$ cat config.mk
export PLATFORM = asap7
export DESIGN_NAME = cic_dec_ctrl_flat
export DESIGN_NICKNAME = d
export VERILOG_FILES = /design/src/rtl/cic_dec_ctrl_if.sv /design/src/rtl/cic_dec_ctrl.sv /design/src/flat_wrapper.sv
export SDC_FILE = /design/constraint.sdc
export NUM_CORES = 1
export LEC_CHECK = 0
export BUFFER_PORTS_ARGS = -buffer_cell BUFx2_ASAP7_75t_R
export CELL_PAD_IN_SITES_DETAIL_PLACEMENT = 1
export CELL_PAD_IN_SITES_GLOBAL_PLACEMENT = 1
export CORE_MARGIN = 1
export CORE_UTILIZATION = 40
export CORNER = TC
export DETAILED_ROUTE_END_ITERATION = 16
export PLACE_DENSITY = 0.68
export SLEW_MARGIN = 20
export SYNTH_ARGS = -nofsm -noshare
export SYNTH_HDL_FRONTEND = slang
export SYNTH_SLANG_ARGS = --single-unit
$ cat constraint.sdc
# times in ps, capacitances in fF
create_clock -name clk -period 562 [get_ports clk]
set_clock_uncertainty 10 [all_clocks]
set_input_delay 112.4 -clock clk [delete_from_list [all_inputs] [get_ports clk]]
set_output_delay 112.4 -clock clk [all_outputs]
set_load 10 [all_outputs]
$ cat src/rtl/cic_dec_ctrl_if.sv
// Sample/config handshake bundle between the CIC datapath side and the
// decimator sequencing controller.
interface cic_dec_ctrl_if #(
    parameter int RATIO_WIDTH = 5
);
    logic                   enable;
    logic [RATIO_WIDTH-1:0] cfg_ratio;
    logic                   cfg_load;
    logic                   in_valid;
    logic                   in_ready;
    logic                   integ_en;
    logic                   comb_en;
    logic [RATIO_WIDTH-1:0] dec_phase;
    logic                   out_valid;
    logic                   busy;
    logic                   cfg_err;

    modport master (
        output enable, cfg_ratio, cfg_load, in_valid,
        input  in_ready, integ_en, comb_en, dec_phase, out_valid, busy, cfg_err
    );

    modport slave (
        input  enable, cfg_ratio, cfg_load, in_valid,
        output in_ready, integ_en, comb_en, dec_phase, out_valid, busy, cfg_err
    );
endinterface

$ cat src/rtl/cic_dec_ctrl.sv
// CIC decimator sequencer: integrator enables per accepted sample, comb enables
// once per R accepts, comb warm-up tracking and a frame-aligned ratio update.
module cic_dec_ctrl #(
    parameter int NUM_STAGES    = 3,
    parameter int RATIO_WIDTH   = 5,
    parameter int DEFAULT_RATIO = 4
) (
    input  logic            clk,
    input  logic            rst_n,
    cic_dec_ctrl_if.slave   bus
);
    localparam int WARM_W = $clog2(NUM_STAGES + 1);
    localparam logic [WARM_W-1:0]      WARM_MAX   = WARM_W'(NUM_STAGES);
    localparam logic [WARM_W-1:0]      WARM_LAST  = WARM_W'(NUM_STAGES - 1);
    localparam logic [RATIO_WIDTH-1:0] MIN_RATIO  = RATIO_WIDTH'(2);
    localparam logic [RATIO_WIDTH-1:0] RESET_RATIO = RATIO_WIDTH'(DEFAULT_RATIO);

    typedef enum logic [1:0] {
        IDLE   = 2'd0,
        WARMUP = 2'd1,
        RUN    = 2'd2
    } state_t;

    state_t                 state_reg, state_next;
    logic [RATIO_WIDTH-1:0] phase_reg, phase_next;
    logic [RATIO_WIDTH-1:0] shadow_reg, shadow_next;
    logic [RATIO_WIDTH-1:0] active_reg, active_next;
    logic [WARM_W-1:0]      warm_reg, warm_next;
    logic                   comb_en_reg, comb_en_next;
    logic                   comb_qual_reg, comb_qual_next;
    logic                   out_valid_reg, out_valid_next;
    logic                   busy_reg, busy_next;
    logic                   cfg_err_reg, cfg_err_next;

    logic in_ready;
    logic accept;
    logic warm_sat;
    logic last_of_frame;

    assign in_ready      = (state_reg != IDLE) && bus.enable;
    assign accept        = in_ready && bus.in_valid;
    assign warm_sat      = (warm_reg == WARM_MAX);
    // Active ratio is always >= 2, so R-1 cannot underflow.
    assign last_of_frame = (phase_reg == (active_reg - RATIO_WIDTH'(1)));

    always_ff @(posedge clk or negedge rst_n) begin
        if (!rst_n) begin
            state_reg     <= IDLE;
            phase_reg     <= '0;
            shadow_reg    <= RESET_RATIO;
            active_reg    <= RESET_RATIO;
            warm_reg      <= '0;
            comb_en_reg   <= 1'b0;
            comb_qual_reg <= 1'b0;
            out_valid_reg <= 1'b0;
            busy_reg      <= 1'b0;
            cfg_err_reg   <= 1'b0;
        end else begin
            state_reg     <= state_next;
            phase_reg     <= phase_next;
            shadow_reg    <= shadow_next;
            active_reg    <= active_next;
            warm_reg      <= warm_next;
            comb_en_reg   <= comb_en_next;
            comb_qual_reg <= comb_qual_next;
            out_valid_reg <= out_valid_next;
            busy_reg      <= busy_next;
            cfg_err_reg   <= cfg_err_next;
        end
    end

    always_comb begin
        state_next     = state_reg;
        phase_next     = phase_reg;
        shadow_next    = shadow_reg;
        active_next    = active_reg;
        warm_next      = warm_reg;
        comb_en_next   = 1'b0;
        comb_qual_next = 1'b0;
        out_valid_next = comb_en_reg && comb_qual_reg;
        cfg_err_next   = 1'b0;

        // Shadow write is independent of state; a same-cycle wrap still sees the old shadow.
        if (bus.cfg_load) begin
            if (bus.cfg_ratio < MIN_RATIO) begin
                cfg_err_next = 1'b1;
            end else begin
                shadow_next = bus.cfg_ratio;
            end
        end

        case (state_reg)
            IDLE: begin
                out_valid_next = 1'b0;
                if (bus.enable) begin
                    state_next  = WARMUP;
                    active_next = shadow_reg;
                    phase_next  = '0;
                    warm_next   = '0;
                end
            end
            WARMUP, RUN: begin
                if (!bus.enable) begin
                    state_next     = IDLE;
                    phase_next     = '0;
                    warm_next      = '0;
                    out_valid_next = 1'b0;
                end else if (accept) begin
                    if (last_of_frame) begin
                        phase_next     = '0;
                        comb_en_next   = 1'b1;
                        comb_qual_next = warm_sat;
                        active_next    = shadow_reg;
                        if (!warm_sat) begin
                            warm_next = warm_reg + WARM_W'(1);
                        end
                        if ((state_reg == WARMUP) && (warm_reg == WARM_LAST)) begin
                            state_next = RUN;
                        end
                    end else begin
                        phase_next = phase_reg + RATIO_WIDTH'(1);
                    end
                end
            end
            default: begin
                state_next = IDLE;
                phase_next = '0;
                warm_next  = '0;
            end
        endcase

        busy_next = (state_next != IDLE);
    end

    assign bus.in_ready  = in_ready;
    assign bus.integ_en  = accept;
    assign bus.comb_en   = comb_en_reg;
    assign bus.dec_phase = phase_reg;
    assign bus.out_valid = out_valid_reg;
    assign bus.busy      = busy_reg;
    assign bus.cfg_err   = cfg_err_reg;

endmodule

$ cat src/flat_wrapper.sv
// flat-port wrapper written by rule: the top's interface ports become plain ports
module cic_dec_ctrl_flat 
#(
    parameter int NUM_STAGES    = 3,
    parameter int RATIO_WIDTH   = 5,
    parameter int DEFAULT_RATIO = 4
)
  (clk, rst_n, bus_enable, bus_cfg_ratio, bus_cfg_load, bus_in_valid, bus_in_ready, bus_integ_en, bus_comb_en, bus_dec_phase, bus_out_valid, bus_busy, bus_cfg_err);
  cic_dec_ctrl_if #(.RATIO_WIDTH(RATIO_WIDTH)) bus_i ();
  input  logic clk;
  input  logic rst_n;
  input wire logic [$bits(bus_i.enable)-1:0] bus_enable;
  input wire logic [$bits(bus_i.cfg_ratio)-1:0] bus_cfg_ratio;
  input wire logic [$bits(bus_i.cfg_load)-1:0] bus_cfg_load;
  input wire logic [$bits(bus_i.in_valid)-1:0] bus_in_valid;
  output wire logic [$bits(bus_i.in_ready)-1:0] bus_in_ready;
  output wire logic [$bits(bus_i.integ_en)-1:0] bus_integ_en;
  output wire logic [$bits(bus_i.comb_en)-1:0] bus_comb_en;
  output wire logic [$bits(bus_i.dec_phase)-1:0] bus_dec_phase;
  output wire logic [$bits(bus_i.out_valid)-1:0] bus_out_valid;
  output wire logic [$bits(bus_i.busy)-1:0] bus_busy;
  output wire logic [$bits(bus_i.cfg_err)-1:0] bus_cfg_err;
  assign bus_i.enable = bus_enable;
  assign bus_i.cfg_ratio = bus_cfg_ratio;
  assign bus_i.cfg_load = bus_cfg_load;
  assign bus_i.in_valid = bus_in_valid;
  assign bus_in_ready = bus_i.in_ready;
  assign bus_integ_en = bus_i.integ_en;
  assign bus_comb_en = bus_i.comb_en;
  assign bus_dec_phase = bus_i.dec_phase;
  assign bus_out_valid = bus_i.out_valid;
  assign bus_busy = bus_i.busy;
  assign bus_cfg_err = bus_i.cfg_err;
  cic_dec_ctrl #(.NUM_STAGES(NUM_STAGES), .RATIO_WIDTH(RATIO_WIDTH), .DEFAULT_RATIO(DEFAULT_RATIO)) u_core (.clk(clk), .rst_n(rst_n), .bus(bus_i));
endmodule
== Word level (Yosys, flattened, before mapping) ==
Cells that the tools add are included.
Widths: inputs -> output; s select.

* Word-level logic and storage cells: 74
* Input bits: 10
* Bits in registers: 24
* Output and inout port bits: 11

* $lt $le $gt $ge: 1
* Muxes and demuxes: 34
* Reductions and logical operators: 13
* Eq/ne operators: 12
* Bitwise gates (word level): 1
* Add/subtract/negate cells: 3

{| class="wikitable"
|+ Operator list
! cell !! number
|-
| $mux 5 || 8
|-
| $mux 2 || 10
|-
| $pmux 5 s2 || 2
|-
| $mux 1 || 11
|-
| $pmux 2 s2 || 2
|-
| $eq 2x2->1 const B || 3
|-
| $ne 2x2->1 const B || 3
|-
| $ne 3x3->1 const B || 2
|-
| $reduce_bool 2->1 || 3
|-
| $add 5x1->5 const B || 1
|-
| $eq 5x5->1 || 1
|-
| $lt 5x2->1 const B || 1
|-
| $reduce_and 5->1 || 1
|-
| $sub 5x1->5 const B || 1
|-
| $logic_and 1x1->1 || 4
|-
| $reduce_and 2->1 || 2
|-
| $reduce_and 4->1 || 1
|-
| $ne 3x2->1 const B || 1
|-
| $add 2x1->2 const B || 1
|-
| $eq 2x1->1 const B || 1
|-
| $logic_not 2->1 || 1
|-
| $ne 2x1->1 const B || 1
|-
| $pmux 1 s2 || 1
|-
| $reduce_or 2->1 || 1
|-
| $not 1->1 || 1
|}

== Logic depth before layout (Yosys ltp) ==
Gate-level depths: netlist of run 1.

* Depth in word-level cells: 8
* Mapped depth: 7
* Depth with buffers taken out: 5

== Worst setup path after synthesis of run 1 ==
Ideal clock, no wire load.

* Path kind: input -> output
* From: input bus_enable
* To: output bus_integ_en
* Path buffers: 1
* Stages on the path: 2
* Data arrival time: 207.5 ps
* Path slack: 232.1 ps
* Required time: 439.6 ps
* Cells stage by stage: BUFx2 AND3x1

* Longest elaborated chain between the ends: 2

{| class="wikitable"
|+ Ends and longest elaborated chain
! item !! line !! RTL
|-
| from (decl) || flat_wrapper.sv:12 || <nowiki>input wire logic [$bits(bus_i.enable)-1:0] bus_enable;</nowiki>
|-
| $logic_and 1x1->1 || cic_dec_ctrl.sv:40 || <nowiki>assign in_ready = (state_reg != IDLE) && bus.enable;</nowiki>
|-
| $logic_and 1x1->1 || cic_dec_ctrl.sv:41 || <nowiki>assign accept = in_ready && bus.in_valid;</nowiki>
|-
| to (decl) || flat_wrapper.sv:17 || <nowiki>output wire logic [$bits(bus_i.integ_en)-1:0] bus_integ_en;</nowiki>
|}

No other way between the ends.

== Final worst setup path of run 1 ==
* From: register u_core.state_reg[1]
* To: output bus_integ_en

* Longest elaborated chain between the ends: 3

{| class="wikitable"
|+ Ends and longest elaborated chain
! item !! line !! RTL
|-
| from (decl) || cic_dec_ctrl.sv:24 || <nowiki>state_t state_reg, state_next;</nowiki>
|-
| from (signal assigned) || cic_dec_ctrl.sv:59 || <nowiki>state_reg <= state_next;</nowiki>
|-
| $reduce_bool 2->1 || cic_dec_ctrl.sv:40 ||
|-
| $logic_and 1x1->1 || cic_dec_ctrl.sv:40 ||
|-
| $logic_and 1x1->1 || cic_dec_ctrl.sv:41 ||
|}

No other way between the ends.

==> results of run 1 <==
==> kinds of logic after synthesis <==
group           count (synthesis)  share of synthesized area
fa+ha+maj                       1                   0.006220
other cells                     1                   0.002073
simple gates                   50                     0.2191
flops                          24                     0.4312
compound gates                 31                     0.1921
xor+xnor                        8                    0.06358
buf+inv                        31                    0.08569
==> per-layer routing <==
| layer | part of all wire | up-vias |
|---|---|---|
| M1 | - | 539 |
| M2 | 0.38 | 778 |
| M3 | 0.53 | 58 |
| M4 | 0.065 | 14 |
| M5 | 0.024 | 0 |
| M6 | 0 | 0 |
| M7 | 0 | - |
==> per-stage QoR <==
step,area (µm²),instances
after floorplan,22.10,169
after global placement,24.39,235
after detailed placement,24.39,235
after CTS,24.61,238
after global routing,24.61,238
final,24.61,238
==> path summary, 6_finish.rpt <==
kind	cells after the start	slack, ps	start	endpoint
worst max-delay path	3	175	u_core.state_reg[1]	bus_integ_en
worst min-delay path	1	45	u_core.shadow_reg[2]	u_core.active_reg[2]
worst max register to register	5	261	u_core.state_reg[1]	u_core.active_reg[4]
worst min register to register	1	45	u_core.shadow_reg[2]	u_core.active_reg[2]
max in group asynchronous	1	423	rst_n	u_core.shadow_reg[2]
min in group asynchronous	1	63	rst_n	u_core.warm_reg[1]
==> report_power, final <==
group	leakage, nW	internal [mW]	switching, mW
Combinational	10.8	0.0128	0.0172
Clock	0.205	0.00561	0.0143
Sequential	3.88	0.0391	0.00469
==> synth_stat cells, types with 4 or more instances <==
| cell type | instances |
|---|---|
| DFFASRHQNx1 | 24 |
| INVx1 | 24 |
| AND2x2 | 10 |
| AND3x1 | 8 |
| AO21x1 | 7 |
| NOR2x1 | 7 |
| AOI22x1 | 6 |
| NAND2x1 | 6 |
| OR3x1 | 6 |
| AND4x1 | 5 |
| OA21x2 | 4 |
==> final cells by class <==
| cell class | instances | area share |
|---|---|---|
| multi-input combinational | 90 | 0.4123 |
| sequential | 24 | 0.3697 |
| tap | 52 | 0.06161 |
| timing repair buffer | 20 | 0.05924 |
| inverter | 25 | 0.04562 |
| tie | 24 | 0.04265 |
| clock buffer | 3 | 0.008886 |
==> results.tsv, run 1 <==
stage	metric	value	unit
place	gp_congestion	0.5355	
logic_synthesis	syn_area	21.10	µm²
global_route	use_m3	0.1245	
power_and_ir_drop	p_leak	14.86	nW
cells_and_area	fillers	352	
sta	worstMarginPinSlew	112.9	ps
cts	cts_hold_buffers	0	
cts	clk_latency	49	ps
die	coreArea	50.80	µm²
detailed_routing	drc	0	
logic_synthesis	synth_cell_types	34	
setup_path	critical-path-top-delay-family	flip-flops	
global_route	grt-ovfl-total	0	
cells_and_area	area_delta_synth_final	16.66	%
detailed_routing	routed-wl-m3	201	µm
die	initial_core_util	0.4153	
cells_and_area	n_antenna_cell	0	
die	io_pins	21	
sta	slew_violations	0	
cts	cts_root_buffer	BUFx2	
sta	fin_setup_tns	0	ps
place	place.port_buffers	20	
sta	setup_viol	0	
sta	fin_crit	387.2	ps
sta	timing.final.crit_share	0.6889	
hold_path	min_path_type	flop to flop	
cts	postCtsSetupRepairBufs	0	
setup_path	cp.buffers_inverters	1	
detailed_routing	m2Wirelength	144	µm
cells_and_area	final_nets	198	
setup_path	slowest_delay	111	ps
setup_path	worst-endpoint-arrival	265	ps
cts	cts_resized	0	
run	cap_viol_max_count	0	
detailed_routing	routedWlPerCell	1.605	µm
die	die_w	9.262	µm
cells_and_area	multiInputGateArea	10.15	µm²
logic_synthesis	yosysSeqAreaShare	0.4312	
setup_path	crit_path_end_kind	output port	
detailed_routing	drt-initial-drc-count	20	
global_route	grt_pass1_wl	634	µm
setup_path	cp-start-kind	flop	
global_route	grt_usage	0.05680	
global_route	grt_use_m2	0.1151	
cells_and_area	final_core_util	0.4845	
die	die_area	85.78	µm²
cells_and_area	seqCellArea	9.098	µm²
die	rows	26	
logic_synthesis	synth_seq_cells	24	
detailed_routing	postRouteAntennaNets	0	
cts	cts.sinks	24	
place	hpwl	305.7	µm
cells_and_area	mostFrequentLayoutCells	24 x INVx1, 24 x DFFASRHQNx1, 24 x TIEHIx1	
detailed_routing	routed_via_density	5.836	
setup_path	crit_slowest_cell	DFFASRHQNx1	
global_route	grt-busiest-layer	M3	
cts	path_clk_slew	40	ps
cts	cts_buffer_depth	2	
cts	cts_tree	built	
place	dpl_worst_slack	224.7	ps
logic_synthesis	ys_top_cells_by_area	DFFASRHQNx1 43%, INVx1 5.0%, AND2x2 4.1%	
detailed_routing	drtPass1Iterations	3	
die	die_h	9.262	µm
logic_synthesis	synth_top_cell_by_area	DFFASRHQNx1	
detailed_routing	dr_wl_m4	25	µm
sta	hold_viol_final	0	
logic_synthesis	syn-mean-instance-area	0.1445	µm²
sta	rsz0062_at_grt	no	
logic_synthesis	yosys_warnings	1	
sta	max_freq	2.583	GHz
detailed_routing	routed_wl	382	µm
global_route	grt_max_degree	25	
power_and_ir_drop	worst_ir_drop_vdd	0.8709	mV
logic_synthesis	ys.flop_type	DFFASRHQNx1	
global_route	gr-usage-m4	0.01889	
logic_synthesis	synth_top_area_share	0.4312	
sta	relSlewSlack	0.6473	
sta	hold_slack	44.52	ps
global_route	grt_pass1_vias	1395	
cts	cts-buffers-inserted	3	
logic_synthesis	synth_cells	146	
cts	htree_levels	1	
outcome	status	completed	
power_and_ir_drop	power	0.09377	mW
cells_and_area	drive_above_1_share	0.2849	
setup_path	path_max_fanout	11	
logic_synthesis	synthArstFlopShare	1.000	
setup_path	path_class	flop to output port	
detailed_routing	via_count	1389	
sta	setup_ws	174.8	ps
setup_path	path_cells	NAND2x2 -> AND3x1 -> BUFx2	
setup_path	crit_required	440	ps
power_and_ir_drop	powerDensity	3810	mW/mm²
No activity file was read; power rests on OpenSTA's default activity.
==> inputs of run 2 (changes only) <==
Settings changed: ABC_AREA set to 1, PLACE_DENSITY 0.68 to 0.69.
Clock period 562 ps to 400 ps, I/O delays scaled along.
==> run 2 against run 1 <==
  * Wire length down 13%
  * Clock power up 88%
  * Largest power group unchanged
  * Sequential cell count unchanged
  * Highest routed layer unchanged
  * Critical endpoint unchanged
  * Global-route usage down 0.37 points
==> results.tsv, run 2 <==
stage	metric	value	unit
setup_path	worst-endpoint-arrival	250	ps
global_route	grt_pass1_wl	597	µm
setup_path	r2r-start	u_core.active_reg[1]	
power_and_ir_drop	powerDensity	6013	mW/mm²
cts	cts.sinks	24	
logic_synthesis	synth_top_area_share	0.4315	
sta	timing.final.crit_share	0.8504	
die	coreArea	50.42	µm²
cells_and_area	layout.cells.most_common	INVx1	
logic_synthesis	ys_top_cells_by_area	DFFASRHQNx1 43%, NOR2x1 10%, INVx1 6.4%	
global_route	grt_max_degree	25	
detailed_routing	routedWlPerCell	1.320	µm
detailed_routing	m2Wirelength	134	µm
global_route	grt_pass1_vias	1314	
die	initial_core_util	0.4182	
logic_synthesis	synth_cell_types	27	
logic_synthesis	synth_most_common_cell	INVx1	
sta	rsz0062_at_grt	no	
hold_path	min_path_type	input port to async pin	
detailed_routing	routed_wl	334	µm
setup_path	cp-start-kind	flop	
logic_synthesis	yosysSeqAreaShare	0.4315	
detailed_routing	postRouteAntennaNets	0	
setup_path	r2r-end	u_core.active_reg[3]	
die	rows	26	
cells_and_area	stdcell_count	253	
cts	cts_resized	0	
cts	path_clk_slew	41	ps
detailed_routing	routed_via_density	5.103	
setup_path	worst_r2r_path_depth	9	
run	cap_viol_max_count	0	
setup_path	crit_path_end_kind	output port	
cells_and_area	area_delta_synth_final	20.75	%
sta	hold_slack	28.38	ps
cts	cts_tree	built	
cells_and_area	final_nets	212	
place	post-place-cells	249	
sta	relSlewSlack	0.6648	
place	hpwl	281.7	µm
logic_synthesis	synth-compound-area-share	0.1279	
die	die_area	85.73	µm²
sta	fin_setup_tns	0	ps
sta	slew_violations	0	
place	place.port_buffers	20	
logic_synthesis	synth_cells	154	
detailed_routing	dr_wl_m4	18	µm
power_and_ir_drop	p_leak	15.36	nW
cells_and_area	mostFrequentLayoutCells	31 x INVx1, 25 x NOR2x1, 24 x DFFASRHQNx1, 24 x TIEHIx1, 23 x BUFx2	
logic_synthesis	synth_top_cell_by_area	DFFASRHQNx1	
logic_synthesis	synth-simple-area-share	0.2863	
sta	setup_viol	0	
cells_and_area	drive_above_1_share	0.2637	
logic_synthesis	synthArstFlopShare	1.000	
sta	hold_viol_final	0	
cts	cts_buffer_depth	2	
outcome	status	completed	
logic_synthesis	synth_fa_ha_area_frac	0	
setup_path	path_max_fanout	5	
global_route	grt-ovfl-total	0	
sta	worstMarginPinSlew	107.3	ps
global_route	grt_usage	0.05312	
cts	cts-buffers-inserted	3	
detailed_routing	drtPass1Iterations	3	
detailed_routing	routed-wl-m3	170	µm
cts	htree_levels	1	
logic_synthesis	synthTopCellsByCount	31 x INVx1, 25 x NOR2x1, 24 x DFFASRHQNx1	
logic_synthesis	synth_seq_cells	24	
power_and_ir_drop	worst_ir_drop_vdd	1.576	mV
logic_synthesis	ys.flop_type	DFFASRHQNx1	
detailed_routing	drc	0	
logic_synthesis	synth_comb_area_leader	simple AND/OR/NAND/NOR gates	
power_and_ir_drop	power	0.1531	mW
logic_synthesis	yosys_warnings	1	
setup_path	path_class	flop to output port	
die	die_h	9.259	µm
cells_and_area	n_antenna_cell	0	
detailed_routing	drt-initial-drc-count	4	
die	die_w	9.259	µm
sta	max_freq	2.940	GHz
detailed_routing	via_count	1291	
cts	postCtsSetupRepairBufs	0	
setup_path	ff2ff_setup_slack	76	ps
place	gp_congestion	0.5009	
logic_synthesis	syn_area	21.08	µm²
logic_synthesis	syn-mean-instance-area	0.1369	µm²
logic_synthesis	synth-xor-area-share	0.06985	
cts	cts_root_buffer	BUFx2	
sta	fin_crit	340.2	ps
setup_path	crit_required	310	ps
cts	cts_hold_buffers	0	
die	io_pins	21	
cts	clk_latency	50	ps
## run 2: layout make-up
cell class                      instances  area [µm²]
Timing Repair Buffer                   20       1.458
Clock buffer                            4      0.3937
Multi-Input combinational cell         92       10.21
Tie cell                               24       1.050
Sequential cell                        24       9.098
Inverter                               37       1.735
Fill cell                             384       24.96
Tap cell                               52       1.516
## run 2: metrics by stage
step                      cell area [µm²]  setup slack [ps]    util
after floorplan                     22.09             90.61       -
after global placement              25.06             79.80  0.4971
after detailed placement            25.06             73.31  0.4971
after CTS                           25.46             56.97  0.5049
after global routing                25.46             48.89  0.5049
final                               25.46             59.83  0.5049
## run 2: kinds of logic after synthesis
group,count (synthesis)
and+or+nand+nor,58
buffers and inverters,37
AOI/OAI and AO/OA,25
DFF,24
xor gates and xnor gates,9
other,1
## run 2: how the worst max path moves through the flow
| stage | slack [ps] | endpoint | startpoint |
|---|---|---|---|
| 5_1_grt | 49 | bus_integ_en | u_core.state_reg[1] |
| 3_3_place_gp | 80 | u_core.bus.dec_phase[0] | u_core.active_reg[1] |
| 2_1_floorplan | 91 | u_core.bus.dec_phase[3] | u_core.bus.dec_phase[0] |
| 6_report | 60 | bus_integ_en | u_core.state_reg[1] |
| 3_5_place_dp | 73 | u_core.active_reg[0] | u_core.active_reg[1] |
| 4_1_cts | 57 | bus_integ_en | u_core.state_reg[1] |
## run 2: worst max-delay path, stage by stage, from the launching register on
cell	delay [ps]
DFFASRHQNx1	83
AO21x2	41
NOR2x1	29
BUFx2	47
## run 2: routing by layer
layer	track usage	share of wire
M2	0.1167	0.40
M3	0.1077	0.51
M4	0.01794	0.054
M5	0.01627	0.030
M6	0	0
M7	0	0
## run 2: power breakdown
group          internal [mW]  total [mW]  leakage, nW  switching (mW)
Combinational         0.0194      0.0513         11.0          0.0318
Sequential            0.0566      0.0642         3.89         0.00759
Clock                 0.0162      0.0376        0.443          0.0215
==> inputs of run 3 (changes only) <==
--- a/config.mk
+++ b/config.mk
@@ -6,5 +6,5 @@
 export NUM_CORES = 1
 export LEC_CHECK = 0
-export ABC_AREA = 1
+export ABC_AREA = 0
 export BUFFER_PORTS_ARGS = -buffer_cell BUFx2_ASAP7_75t_R
 export CELL_PAD_IN_SITES_DETAIL_PLACEMENT = 1
@@ -14,5 +14,5 @@
 export CORNER = TC
 export DETAILED_ROUTE_END_ITERATION = 16
-export PLACE_DENSITY = 0.69
+export PLACE_DENSITY = 0.68
 export SLEW_MARGIN = 20
 export SYNTH_ARGS = -nofsm -noshare
--- a/constraint.sdc
+++ b/constraint.sdc
@@ -4,3 +4,3 @@
 set_input_delay 80 -clock clk [delete_from_list [all_inputs] [get_ports clk]]
 set_output_delay 80 -clock clk [all_outputs]
-set_load 10 [all_outputs]
+set_load 2 [all_outputs]
==> run 3 against run 2 <==
  * Register-to-register slack better by 23 ps
  * Worst hold slack gained 1.4 ps
  * Via count rose by 5.0%
  * Sequential power shrank 4.4%
  * Non-clock buffer count unchanged
  * Fmax about the same
  * Die area about the same
  * Utilization down 2.0 points
  * Critical path type unchanged
  * Largest cell class unchanged
==> results.tsv, run 3 (synthesis gave the netlist of run 1 again) <==
stage	metric	value	unit
detailed_routing	drtPass1Iterations	3	
sta	rsz0062_at_grt	no	
sta	max_freq	2.937	GHz
cts	postCtsSetupRepairBufs	0	
setup_path	crit_path_end_kind	output port	
sta	hold_viol_final	0	
sta	fin_setup_tns	0	ps
setup_path	cp-start-kind	flop	
cts	htree_levels	1	
sta	setup_viol	0	
global_route	grt_pass1_vias	1391	
power_and_ir_drop	worst_ir_drop_vdd	1.229	mV
die	coreArea	50.80	µm²
detailed_routing	postRouteAntennaNets	0	
run	cap_viol_max_count	0	
setup_path	r2r-start	u_core.state_reg[1]	
cts	cts_tree	built	
setup_path	crit_required	310	ps
power_and_ir_drop	power	0.1278	mW
detailed_routing	drt-initial-drc-count	19	
detailed_routing	routedWlPerCell	1.555	µm
die	io_pins	21	
place	hpwl	305.1	µm
die	initial_core_util	0.4153	
detailed_routing	routed_via_density	5.693	
global_route	grt_pass1_wl	614	µm
place	post-place-cells	235	
cells_and_area	stdcell_count	238	
power_and_ir_drop	powerDensity	5193	mW/mm²
cts	cts.sinks	24	
cts	cts_root_buffer	BUFx2	
setup_path	ff2ff_setup_slack	99	ps
sta	setup_ws	59.54	ps
outcome	status	completed	
cells_and_area	n_antenna_cell	0	
detailed_routing	via_count	1355	
sta	worstMarginPinSlew	113.7	ps
setup_path	path_max_fanout	11	
sta	slew_violations	0	
cts	clk_latency	48	ps
cts	cts_buffer_depth	2	
global_route	grt_usage	0.05525	
cells_and_area	drive_above_1_share	0.2849	
setup_path	worst-endpoint-arrival	250	ps
cells_and_area	final_core_util	0.4845	
setup_path	r2r-end	u_core.active_reg[0]	
place	dpl_worst_slack	97.26	ps
setup_path	path_class	flop to output port	
global_route	grt-ovfl-total	0	
detailed_routing	drc	0	
cts	cts_hold_buffers	0	
die	die_w	9.262	µm
die	die_h	9.262	µm
cells_and_area	final_nets	198	
sta	relSlewSlack	0.6447	
die	die_area	85.78	µm²
sta	fin_crit	340.5	ps
setup_path	worst_r2r_path_depth	5	
die	rows	26	
hold_path	min_path_type	input port to async pin	
sta	timing.final.crit_share	0.8511	
cells_and_area	area_delta_synth_final	16.66	%
cells_and_area	mostFrequentLayoutCells	24 x INVx1, 24 x DFFASRHQNx1, 24 x TIEHIx1	
global_route	grt_max_degree	25	
place	place.port_buffers	20	
place	gp_congestion	0.5310	
detailed_routing	routed_wl	370	µm
power_and_ir_drop	p_leak	14.86	nW
cts	cts_resized	0	
cts	path_clk_slew	38	ps
cts	cts-buffers-inserted	3	
[run 3: worst max path at each step]
stage / start / endpoint / slack (ps) / depth (start not counted)
5_1_grt: u_core.state_reg[1] / bus_integ_en / 47 / 3
6_report: u_core.state_reg[1] / bus_integ_en / 60 / 3
3_3_place_gp: bus_enable / u_core.bus.dec_phase[3] / 100 / 6
4_1_cts: u_core.state_reg[1] / bus_integ_en / 57 / 3
2_1_floorplan: u_core.bus.dec_phase[1] / u_core.active_reg[1] / 124 / 6
3_5_place_dp: bus_enable / u_core.bus.dec_phase[3] / 97 / 6
[run 3: cell type report]
| type | count | area [µm²] |
|---|---|---|
| fill | 345 | 26.19 |
| timing repair buffer | 20 | 1.458 |
| multi-input combinational | 90 | 10.15 |
| sequential | 24 | 9.098 |
| tap | 52 | 1.516 |
| tie | 24 | 1.050 |
| clock buffer | 3 | 0.2187 |
| inverter | 25 | 1.123 |
[run 3: worst max-delay path: stages, from the launching register on]
cell	delay, ps
DFFASRHQNx1	111
NAND2x2	34
AND3x1	32
BUFx2	24
[run 3: metal layers]
layer	wire, µm	global-route usage	vias up
M7	0	0	-
M6	0	0	0
M5	11	0.01677	0
M4	20	0.01747	14
M3	196	0.1248	46
M2	141	0.1077	757
M1	-	-	538
[run 3: where the power goes]
group	switching (mW)	leakage, nW	internal [mW]	total, mW
Sequential	0.00646	3.88	0.0549	0.0614
Combinational	0.0204	10.8	0.0179	0.0384
Clock	0.0202	0.205	0.00789	0.0281
Total	0.0471	14.9	0.0807	0.128
[run 3: through the flow]
| step | hold slack [ps] | instance area [µm²] |
|---|---|---|
| after CTS | 30.09 | 24.61 |
| after detailed placement | 46.65 | 24.39 |
| after global placement | 46.82 | 24.39 |
| after global routing | 29.09 | 24.61 |
| after floorplan | 43.33 | 22.10 |
| final | 29.76 | 24.61 |
